### config.mk
export PLATFORM = asap7
export DESIGN_NAME = uart_fd_param
export DESIGN_NICKNAME = d
export VERILOG_FILES = /design/src/rtl/uart_fd_param.sv
export SDC_FILE = /design/constraint.sdc
export NUM_CORES = 1
export LEC_CHECK = 0
export ABC_AREA = 1
export BUFFER_PORTS_ARGS = -buffer_cell BUFx2_ASAP7_75t_R
export CAP_MARGIN = 20
export CORE_UTILIZATION = 60
export CORNER = WC
export CTS_CLUSTER_DIAMETER = 30
export DETAILED_ROUTE_END_ITERATION = 12
export PLACE_DENSITY_LB_ADDON = 0.12
export SETUP_SLACK_MARGIN = 2.0
export SLEW_MARGIN = 0
export SYNTH_ARGS = -nofsm -noshare
export SYNTH_HDL_FRONTEND = slang
export SYNTH_SLANG_ARGS = --single-unit
export TNS_END_PERCENT = 100
### constraint.sdc
# times in ps, capacitances in fF
create_clock -name clk -period 910 [get_ports clk]
set_input_delay 0 -clock clk [delete_from_list [all_inputs] [get_ports clk]]
set_output_delay 0 -clock clk [all_outputs]
set_load 5 [all_outputs]
### src/rtl/uart_fd_param.sv
// Parametrised full-duplex UART: independent TX and RX engines sharing one clock and one
// bit period, with configurable data width, parity and stop bits, plus sticky RX status flags.
module uart_fd_param #(
    parameter int unsigned CLKS_PER_BIT = 16,
    parameter int unsigned DATA_BITS    = 8,
    parameter int unsigned PARITY_MODE  = 0,
    parameter int unsigned STOP_BITS    = 1
) (
    input  logic                 clk,
    input  logic                 rst,
    input  logic                 tx_send,
    input  logic [DATA_BITS-1:0] Tx_Data,
    input  logic                 rx,
    input  logic                 rx_flag_clr,
    output logic                 tx_output_serial,
    output logic                 tx_busy,
    output logic                 tx_done,
    output logic [DATA_BITS-1:0] Rx_Data,
    output logic                 rx_flag,
    output logic                 parity_error,
    output logic                 framing_error,
    output logic                 overrun
);

    localparam int unsigned CntW = $clog2(STOP_BITS * CLKS_PER_BIT + 1);

    localparam logic [CntW-1:0] BitEnd  = CntW'(CLKS_PER_BIT - 1);
    localparam logic [CntW-1:0] HalfEnd = CntW'(CLKS_PER_BIT / 2 - 1);
    localparam logic [CntW-1:0] StopEnd = CntW'(STOP_BITS * CLKS_PER_BIT - 1);
    localparam logic [3:0]      LastBit = 4'(DATA_BITS - 1);
    localparam logic            HasParity = (PARITY_MODE != 0);
    localparam logic            OddParity = (PARITY_MODE == 2);

    typedef enum logic [2:0] {TxIdle, TxStart, TxData, TxParity, TxStop} tx_state_e;
    typedef enum logic [2:0] {RxIdle, RxStart, RxData, RxParity, RxStop} rx_state_e;

    // ------------------------------------------------------------------ transmitter
    tx_state_e              tx_state_q, tx_state_d;
    logic [CntW-1:0]        tx_cnt_q, tx_cnt_d;
    logic [3:0]             tx_bit_q, tx_bit_d;
    logic [DATA_BITS-1:0]   tx_shift_q, tx_shift_d;
    logic                   tx_par_q, tx_par_d;
    logic                   tx_line_q, tx_line_d;
    logic                   tx_busy_q, tx_busy_d;
    logic                   tx_done_q, tx_done_d;

    always_ff @(posedge clk or posedge rst) begin
        if (rst) begin
            tx_state_q <= TxIdle;
            tx_cnt_q   <= '0;
            tx_bit_q   <= '0;
            tx_shift_q <= '0;
            tx_par_q   <= 1'b0;
            tx_line_q  <= 1'b1;
            tx_busy_q  <= 1'b0;
            tx_done_q  <= 1'b0;
        end else begin
            tx_state_q <= tx_state_d;
            tx_cnt_q   <= tx_cnt_d;
            tx_bit_q   <= tx_bit_d;
            tx_shift_q <= tx_shift_d;
            tx_par_q   <= tx_par_d;
            tx_line_q  <= tx_line_d;
            tx_busy_q  <= tx_busy_d;
            tx_done_q  <= tx_done_d;
        end
    end

    // The line level is registered together with the state change so every bit is
    // exactly CLKS_PER_BIT cycles long.
    always_comb begin
        tx_state_d = tx_state_q;
        tx_cnt_d   = tx_cnt_q;
        tx_bit_d   = tx_bit_q;
        tx_shift_d = tx_shift_q;
        tx_par_d   = tx_par_q;
        tx_line_d  = tx_line_q;
        tx_busy_d  = tx_busy_q;
        tx_done_d  = 1'b0;
        unique case (tx_state_q)
            TxIdle: begin
                tx_cnt_d = '0;
                tx_bit_d = '0;
                if (tx_send) begin
                    tx_shift_d = Tx_Data;
                    tx_par_d   = (^Tx_Data) ^ OddParity;
                    tx_line_d  = 1'b0;
                    tx_busy_d  = 1'b1;
                    tx_state_d = TxStart;
                end
            end
            TxStart: begin
                if (tx_cnt_q == BitEnd) begin
                    tx_cnt_d   = '0;
                    tx_line_d  = tx_shift_q[0];
                    tx_shift_d = tx_shift_q >> 1;
                    tx_state_d = TxData;
                end else begin
                    tx_cnt_d = tx_cnt_q + CntW'(1);
                end
            end
            TxData: begin
                if (tx_cnt_q == BitEnd) begin
                    tx_cnt_d = '0;
                    if (tx_bit_q == LastBit) begin
                        tx_bit_d = '0;
                        if (HasParity) begin
                            tx_line_d  = tx_par_q;
                            tx_state_d = TxParity;
                        end else begin
                            tx_line_d  = 1'b1;
                            tx_state_d = TxStop;
                        end
                    end else begin
                        tx_bit_d   = tx_bit_q + 4'd1;
                        tx_line_d  = tx_shift_q[0];
                        tx_shift_d = tx_shift_q >> 1;
                    end
                end else begin
                    tx_cnt_d = tx_cnt_q + CntW'(1);
                end
            end
            TxParity: begin
                if (tx_cnt_q == BitEnd) begin
                    tx_cnt_d   = '0;
                    tx_line_d  = 1'b1;
                    tx_state_d = TxStop;
                end else begin
                    tx_cnt_d = tx_cnt_q + CntW'(1);
                end
            end
            TxStop: begin
                if (tx_cnt_q == StopEnd) begin
                    tx_cnt_d   = '0;
                    tx_done_d  = 1'b1;
                    tx_busy_d  = 1'b0;
                    tx_state_d = TxIdle;
                end else begin
                    tx_cnt_d = tx_cnt_q + CntW'(1);
                end
            end
            default: tx_state_d = TxIdle;
        endcase
    end

    assign tx_output_serial = tx_line_q;
    assign tx_busy          = tx_busy_q;
    assign tx_done          = tx_done_q;

    // ------------------------------------------------------------------ receiver
    logic                   rx_meta_q, rx_sync_q;
    rx_state_e              rx_state_q, rx_state_d;
    logic [CntW-1:0]        rx_cnt_q, rx_cnt_d;
    logic [3:0]             rx_bit_q, rx_bit_d;
    logic [DATA_BITS-1:0]   rx_shift_q, rx_shift_d;
    logic                   rx_par_q, rx_par_d;
    logic                   rx_brk_q, rx_brk_d;
    logic                   rx_done;
    logic [DATA_BITS-1:0]   rx_data_q, rx_data_d;
    logic                   rx_flag_q, rx_flag_d;
    logic                   perr_q, perr_d;
    logic                   ferr_q, ferr_d;
    logic                   ovr_q, ovr_d;

    always_ff @(posedge clk or posedge rst) begin
        if (rst) begin
            rx_meta_q  <= 1'b1;
            rx_sync_q  <= 1'b1;
            rx_state_q <= RxIdle;
            rx_cnt_q   <= '0;
            rx_bit_q   <= '0;
            rx_shift_q <= '0;
            rx_par_q   <= 1'b0;
            rx_brk_q   <= 1'b0;
            rx_data_q  <= '0;
            rx_flag_q  <= 1'b0;
            perr_q     <= 1'b0;
            ferr_q     <= 1'b0;
            ovr_q      <= 1'b0;
        end else begin
            rx_meta_q  <= rx;
            rx_sync_q  <= rx_meta_q;
            rx_state_q <= rx_state_d;
            rx_cnt_q   <= rx_cnt_d;
            rx_bit_q   <= rx_bit_d;
            rx_shift_q <= rx_shift_d;
            rx_par_q   <= rx_par_d;
            rx_brk_q   <= rx_brk_d;
            rx_data_q  <= rx_data_d;
            rx_flag_q  <= rx_flag_d;
            perr_q     <= perr_d;
            ferr_q     <= ferr_d;
            ovr_q      <= ovr_d;
        end
    end

    always_comb begin
        rx_state_d = rx_state_q;
        rx_cnt_d   = rx_cnt_q;
        rx_bit_d   = rx_bit_q;
        rx_shift_d = rx_shift_q;
        rx_par_d   = rx_par_q;
        rx_brk_d   = rx_brk_q;
        rx_done    = 1'b0;
        unique case (rx_state_q)
            RxIdle: begin
                rx_cnt_d = '0;
                rx_bit_d = '0;
                // After a low stop bit, wait for the line to recover before rearming.
                if (rx_brk_q) begin
                    if (rx_sync_q) rx_brk_d = 1'b0;
                end else if (!rx_sync_q) begin
                    rx_state_d = RxStart;
                end
            end
            RxStart: begin
                if (rx_cnt_q == HalfEnd) begin
                    rx_cnt_d   = '0;
                    rx_state_d = rx_sync_q ? RxIdle : RxData;
                end else begin
                    rx_cnt_d = rx_cnt_q + CntW'(1);
                end
            end
            RxData: begin
                if (rx_cnt_q == BitEnd) begin
                    rx_cnt_d   = '0;
                    rx_shift_d = {rx_sync_q, rx_shift_q[DATA_BITS-1:1]};
                    if (rx_bit_q == LastBit) begin
                        rx_bit_d   = '0;
                        rx_state_d = HasParity ? RxParity : RxStop;
                    end else begin
                        rx_bit_d = rx_bit_q + 4'd1;
                    end
                end else begin
                    rx_cnt_d = rx_cnt_q + CntW'(1);
                end
            end
            RxParity: begin
                if (rx_cnt_q == BitEnd) begin
                    rx_cnt_d   = '0;
                    rx_par_d   = rx_sync_q;
                    rx_state_d = RxStop;
                end else begin
                    rx_cnt_d = rx_cnt_q + CntW'(1);
                end
            end
            RxStop: begin
                if (rx_cnt_q == BitEnd) begin
                    rx_cnt_d   = '0;
                    rx_done    = 1'b1;
                    rx_brk_d   = !rx_sync_q;
                    rx_state_d = RxIdle;
                end else begin
                    rx_cnt_d = rx_cnt_q + CntW'(1);
                end
            end
            default: rx_state_d = RxIdle;
        endcase
    end

    // A completing frame wins over a simultaneous clear; overrun only when unacknowledged.
    always_comb begin
        rx_data_d = rx_data_q;
        rx_flag_d = rx_flag_q;
        perr_d    = perr_q;
        ferr_d    = ferr_q;
        ovr_d     = ovr_q;
        if (rx_done) begin
            rx_data_d = rx_shift_q;
            perr_d    = HasParity & ((^rx_shift_q) ^ OddParity ^ rx_par_q);
            ferr_d    = !rx_sync_q;
            rx_flag_d = 1'b1;
            ovr_d     = !rx_flag_clr & (ovr_q | rx_flag_q);
        end else if (rx_flag_clr) begin
            rx_flag_d = 1'b0;
            ovr_d     = 1'b0;
        end
    end

    assign Rx_Data       = rx_data_q;
    assign rx_flag       = rx_flag_q;
    assign parity_error  = perr_q;
    assign framing_error = ferr_q;
    assign overrun       = ovr_q;

endmodule

==> results of run 1 <==
-- final timing paths --
kind / from / end / slack, ps / cells past startpoint
setup / recovery: tx_state_q[0]$_DFFE_PP0P_ / tx_bit_q[2]$_DFFE_PP0P_ / 470 / 6
hold / removal: Tx_Data[1] / tx_shift_q[1]$_DFFE_PP0P_ / 6 / 6
setup reg to reg: tx_state_q[0]$_DFFE_PP0P_ / tx_bit_q[2]$_DFFE_PP0P_ / 470 / 6
hold reg to reg: rx_meta_q$_DFF_PP1_ / rx_sync_q$_DFF_PP1_ / 67 / 1
max in group asynchronous: rst / rx_sync_q$_DFF_PP1_ / 787 / 5
min in group asynchronous: rst / tx_shift_q[6]$_DFFE_PP0P_ / 19 / 5
-- cells by family after synthesis --
kind of cell / after synthesis / share of synthesized area (%)
compound gates: 85 / 19.9
xor+xnor: 3 / 1.04
buf+inv: 69 / 7.83
flops: 57 / 46.6
other cells: 2 / 0.189
simple gates: 112 / 24.5
-- layout make-up --
| cell class | count | share of cell area, % |
|---|---|---|
| timing repair buffer | 64 | 8.36 |
| clock inverter | 6 | 0.889 |
| inverter | 60 | 4.86 |
| sequential | 57 | 38.7 |
| clock buffer | 10 | 1.54 |
| tie | 58 | 4.55 |
| tap | 64 | 3.35 |
| multi-input combinational | 200 | 37.7 |
-- timing repair --
action	CTS	global route
endpoints found under the hold margin	40	6
setup buffers	0	0
hold buffers	31	6
gates resized for setup	0	0
-- per-stage QoR --
step / util (%) / cell area, µm² / hold slack (ps) / setup slack (ps)
6_report: 73.8 / 55.8 / 6.31 / 470
5_1_grt: 73.8 / 55.8 / 0.0344 / 454
4_1_cts: 73.2 / 55.3 / 0.558 / 467
3_5_place_dp: 68.4 / 51.7 / 6.89 / 474
3_3_place_gp: 68.4 / 51.7 / 6.91 / 483
2_1_floorplan: - / 48.8 / -18.9 / 515
-- flip-flops by register name, summed over array words and instances (netlist names) --
name              count
rx_bit_q              4
tx_done               1
framing_error         1
rx_cnt_q              5
rx_state_q            3
rx_shift_q            8
tx_cnt_q              5
tx_state_q            3
rx_meta_q             1
tx_output_serial      1
tx_bit_q              4
tx_busy               1
rx_flag               1
rx_brk_q              1
overrun               1
tx_shift_q            8
rx_sync_q             1
Rx_Data               8
-- worst reg2reg max path, stage by stage (launching register included) --
cell         delay [ps]
DFFASRHQNx1         149
NAND2x2              48
NOR2x2               44
AOI21x1              76
AND2x2               61
NAND2x1              18
AOI21x1              18
-- metal layers --
layer / up-vias / global-route usage [%]
M2: 1640 / 18.2
M4: 19 / 2.42
M7: - / 0
M6: 0 / 0
M5: 0 / 3.26
M3: 120 / 16.4
M1: 1214 / -
-- power by group --
| group | internal (mW) | switching, mW | total (mW) |
|---|---|---|---|
| registers | 0.0567 | 0.0134 | 0.0702 |
| logic | 0.0455 | 0.0697 | 0.116 |
| clock network | 0.0139 | 0.0229 | 0.0368 |
-- cell usage in the layout, fill, tap and decap left out --
cell,instances
INVx4,4
NAND3x2,3
AND2x4,1
AND3x2,1
XOR2x2,1
NAND3x1,3
NOR2x1,33
AOI211x1,1
AO32x1,1
AO22x1,1
INVx3,4
OR3x1,3
OAI21x1,37
BUFx2,73
AND2x2,11
NOR3x1,2
XNOR2x2,2
BUFx10,1
NOR2x2,3
INVx1,56
NAND2x2,5
AO21x1,20
AOI21x1,12
OR4x1,2
TIEHIx1,57
INVx2,2
NAND2x1,35
OA21x2,13
DFFASRHQNx1,57
AND3x1,10
TIELOx1,1
==> results summary, run 1 <==
The flow ran to the end, and the final reports show no timing, DRC or antenna violations. The largest fanout on the critical path came out at 7. The H-tree was split into 3 levels. VDD sags by at most 0.00101 V. The required time reported for the critical path endpoint came out at 976 ps. The most used flip-flop cell after synthesis is DFFASRHQNx1. The maximum single-stage delay on the critical path came out at 149 ps. The placer's final routability congestion estimate is 0.540. The remaining antenna violation count after routing is 0. The count of state elements after synthesis came out at 57. Global routing used 8.20% of the available tracks. The filler cell count in the final layout came out at 396. The final max-slew violation count is 0. The area of the mapped netlist is 46.4 µm².

The slew at the pin closest to its max-slew limit came out at 204 ps. The number of different library cells used by synthesis comes to 32. In this run the worst hold path is classified as in2reg. Setup repair after global routing left no endpoint under its margin. The number of sinks driven by the clock tree is 57. The highest routing layer actually used is M5.

TritonCTS built the clock tree. The total wirelength of the detailed-routed design came out at 688 µm. The ratio of routed vias to standard cells came out at 5.77. The multi-input gate area in the final layout is 21.0 µm². The final count of negative-setup-slack endpoints came out at 0. In this run the deepest clock path goes through 2 buffers.

The area share of the leading cell type in the synthesized netlist is 46.6%. The power density over cell area came out at 3990 mW/mm². Once placement completed, the tool counted placed cells totaling 466. The post-CTS clock slew at the launch and capture registers of the worst setup and hold paths is 51 ps. The starting density of the core is 61.3%. After synthesis, the cell types taking the most area are DFFASRHQNx1 (47%), OAI21x1 (9.3%), NAND2x1 (6.6%). Among the stages of the critical path, the cell type that occurs most often is AOI21x1. The total power consumption of the routed design is 0.223 mW.

Compared with the post-synthesis result, the final layout area differs by 20.3%. Broken down by cell family, the worst path's largest delay share belongs to simple AND/OR/NAND/NOR gates. The M3 layer wire length in the routed design is 345 µm.

The clock tree root buffer cell is BUFx2. After detailed routing, the M4 layer carries 54 µm of wire. The average size of a mapped cell came out at 0.141 µm². The sequential element share of the synthesized area came out at 46.6%. Sorting the synthesized cells by how often they occur yields DFFASRHQNx1 (57), INVx1 (57), OAI21x1 (37). Entering global routing, the biggest net connects 32 pins. STA puts the critical path data arrival time at 506 ps.

The critical path is of the reg2reg type. The count of buffers from port buffering came out at 26. The number of iterations in the first detailed-routing pass is 3. The max-capacitance violation count came out at 0. The total number of vias came out at 2993. The floorplan has 32 rows. Synthesis handed over a netlist of 328 instances. The number of cells in the finished layout apart from fillers is 519. The violation count after the first detailed-route iteration is 84. After detailed routing, the average wire length per cell comes to 1.33 µm.

Based on the critical path, the design can be clocked at up to 2270 MHz. In this run the vertical extent of the chip is 10.8 µm. The largest total area in the synthesized netlist belongs to DFFASRHQNx1.

In this run the standard cell core region covers 75.6 µm². The via count of the first global-routing pass was 2941. The first global-routing pass estimated 1.22 mm of wire. For this run, design rule violations remaining after detail routing come to 0. The worst slew slack as a fraction of its limit is 36.4%.

The antenna cell count came out at 0. Across the routed clock network, the largest skew measured is 9.47 ps. The sequential cell area is 21.6 µm². The minimum clock period came out at 440 ps. In this run, CTS created clock tree buffers numbering 9. The area of the die came out at 116 µm².

The HPWL after detailed placement is 510 µm. The total overflow left after global routing is 0. For this run, the number of Yosys warnings is 1. The net count reported at finish came out at 463. Traced cell by cell, the critical path runs through NAND2x2 > NOR2x2 > AOI21x1 > AND2x2 > NAND2x1 > AOI21x1. The standby leakage power came out at 516 nW.

In the synthesized netlist the async set-or-reset flop fraction comes to 100%. The later-pin clock latency in the skew report came out at 94 ps. The type of destination of the critical path is a register. The ratio of final minimum period to clock period is 48.4%.

The number of buffers and inverters on the critical path is 0. The die outline width is 10.8 µm. In the final layout, the share of cells above drive strength 1 is 27.3%. The number of failing hold endpoints at the final stage was 0.

The type of origin of the critical path is a register. The routed length on M2 is 267 µm. The slowest stage of the critical path belongs to the cell DFFASRHQNx1. For this design the top-level I/O count stands at 28. After routing, the total negative slack on setup checks comes to 0 ps.
Power figures use the tool's default switching activity.
==> run 2: changes to the inputs <==
==> constraint.sdc (replaced) <==
# times in ps, capacitances in fF
create_clock -name clk -period 420 [get_ports clk]
set_input_delay 0 -clock clk [delete_from_list [all_inputs] [get_ports clk]]
set_output_delay 0 -clock clk [all_outputs]
set_load 5 [all_outputs]
==> results summary, run 2 (synthesized netlist as in run 1, its figures left out) <==
The flow ran to the end, and the final reports show no timing, DRC or antenna violations. The number of cells traversed by the worst register-to-register path came out at 7. In this design, the stage delay of the slowest critical-path cell is 100 ps. After detailed routing, the number of remaining DRC violations is 0. The slew at the pin closest to its max-slew limit is 138 ps. Leaving out fill and tap cells, the most frequent cell in the layout is BUFx2. The first global-routing pass estimated 1.21 mm of wire. In this run the critical register-to-register path is launched from tx_state_q[0]$_DFFE_PP0P_.

At the worst endpoint, the required time is 477 ps. The boundary pin count came out at 28. The maximum root-to-sink buffer count is 2. The worst hold path begins at Tx_Data[7]. For this run the aggregate overflow at the end of global routing stands at 0.

The worst-case IR drop observed on VDD is 0.00335 V. Tracing the worst setup path back leads to its startpoint at tx_state_q[0]$_DFFE_PP0P_. The largest individual stage delay along the critical path comes from the cell DFFASRHQNx1. The worst register-to-register path ends at tx_shift_q[5]$_DFFE_PP0P_. The final count of negative-setup-slack endpoints came out at 0. The starting density of the core is 61.3%.

The floorplan has 32 rows. The post-CTS clock slew at the launch and capture registers of the worst setup and hold paths is 47 ps. The net count reported at finish came out at 475. The power density over cell area is 8960 mW/mm². The minimum setup slack among reg-to-reg paths came out at 19 ps.

The placer's final routability congestion estimate is 0.534. Counting the buffers created by CTS gives 9. The clock reaches the later pin of the worst-skew pair after 93 ps. The remaining antenna violation count after routing came out at 0. The number of logic stages on the critical path including buffering came out at 7. The die covers 116 µm².

The standby leakage power came out at 548 nW. Traced cell by cell, the critical path runs through BUFx6f > INVx1 > AND3x2 > AOI21x1 > NAND2x2 > OAI21x1 > OAI21x1. In this run the clock root is driven by a BUFx2. Broken down by cell family, the worst path's largest delay share belongs to simple AND/OR/NAND/NOR gates. The worst setup path is of the reg2reg kind. The aggregate global-route resource usage is 8.19%. The most numerous cell type found on the critical path is OAI21x1. The via count of the first global-routing pass is 2907. The ratio of routed vias to standard cells came out at 5.75. For the final database, setup skew stands at 9.08 ps. The die outline width is 10.8 µm.

The pre-antenna-repair detailed-routing pass consisted of 3 iterations. At the worst endpoint, the arrival time is 458 ps. The detailed router finished its first iteration with 85 violations. The maximum number of pins on one net before global-route repair came out at 24. The total wirelength of the detailed-routed design is 697 µm.

The final max-slew violation count came to 0. In this run the worst hold path is classified as in2reg. The proportion of layout cells with a drive suffix above 1 is 29.1%. The critical path capture point is tx_shift_q[5]$_DFFE_PP0P_. The ratio of final minimum period to clock period came out at 95.6%.

The filler cell count in the final layout came out at 384. Setup repair after global routing left no endpoint under its margin. The detailed router placed 3053 vias in this run. The top cell types in the final layout, fill and taps aside, are BUFx2 (80), DFFASRHQNx1 (57), TIEHIx1 (57).

The worst slew slack as a fraction of its limit is 56.9%. The maximum level of the CTS H-tree is 3. The total power consumption of the routed design is 0.513 mW. The die outline height is 10.8 µm. The HPWL after detailed placement came out at 500 µm. The worst hold slack came out at 6.86 ps. The number of failing hold endpoints at the final stage came to 0. The count of buffers from port buffering is 26.

The worst setup path is captured at a register. The achievable frequency came out at 2490 MHz. From synthesis to final layout, the design area changed by 23.5%. The total negative slack is 0 ps. The antenna cell count is 0. The total core area is 75.6 µm². The number of gates resized after CTS is 0. The number of sinks driven by the clock tree is 57. After detailed routing, the average wire length per cell comes to 1.31 µm. The worst setup path is launched from a register. Along the worst path, the maximum fanout reaches 8. Subtracting the final worst setup slack from the clock period gives 401 ps. The clock tree from TritonCTS is done. The max-capacitance violation count is 0.

The number of buffer and inverter stages on the critical path is 2.
-- run 2: changes by cell type in the layout (fill, tap and decap cells not counted), sizes merged --
cell,delta
BUF,+15
INV,-3
-- run 2: per-stage QoR --
| stage | cell area [µm²] | std cells | setup slack [ps] | util [%] |
|---|---|---|---|---|
| floorplan | 48.8 | 384 | 25.4 | - |
| global placement | 52.9 | 480 | 13.8 | 70.0 |
| detailed placement | 52.9 | 480 | 9.76 | 70.0 |
| CTS | 57.1 | 529 | 5.11 | 75.5 |
| global route | 57.3 | 531 | 4.74 | 75.8 |
| finish | 57.3 | 531 | 18.6 | 75.8 |
-- run 2: where the power goes --
group	switching (mW)	internal [mW]	leakage, nW
clock network	0.0459	0.0487	27.7
logic	0.167	0.112	407
registers	0.0171	0.123	114
total	0.230	0.283	548
-- run 2: cell type report --
type	instances	area [µm²]	share of cell area, %
multi-input cells	200	21.0	36.7
flip-flops and latches	57	21.6	37.7
clock buffers	13	1.44	2.52
tie cells	58	2.54	4.43
inverters	60	2.71	4.74
well taps	64	1.87	3.26
clock inverters	3	0.219	0.382
repair buffers	76	5.85	10.2
-- run 2: timing repair --
item | in CTS | in global routing
hold buffers | 32 | 1
endpoints found under the hold margin | 54 | 1
endpoints found under the setup margin | 2 | 8
setup buffers | 1 | 1
cloned | 0 | 0
-- run 2: worst min-delay path, stage by stage --
cell	delay (ps)
BUFx2	23
BUFx2	26
BUFx2	27
NAND2x1	15
BUFx2	27
OAI21x1	12
-- run 2: worst min path at each step --
| stage | end | slack, ps | cells after the start |
|---|---|---|---|
| 6_report | tx_shift_q[7]$_DFFE_PP0P_ | 7 | 6 |
| 3_5_place_dp | rx_meta_q$_DFF_PP1_ | 7 | 1 |
| 2_1_floorplan | rx_meta_q$_DFF_PP1_ | -19 | 0 |
| 4_1_cts | rx_meta_q$_DFF_PP1_ | 2 | 5 |
| 5_1_grt | tx_shift_q[6]$_DFFE_PP0P_ | 0.8 | 6 |
| 3_3_place_gp | rx_meta_q$_DFF_PP1_ | 7 | 1 |
-- run 2: layer usage --
metal / global-route usage, % / routed length [µm] / vias up
M5: 3.19 / 20 / 0
M2: 17.8 / 269 / 1693
M3: 16.5 / 355 / 101
M6: 0 / 0 / 0
M7: 0 / 0 / -
M4: 2.78 / 51 / 21
M1: - / - / 1238
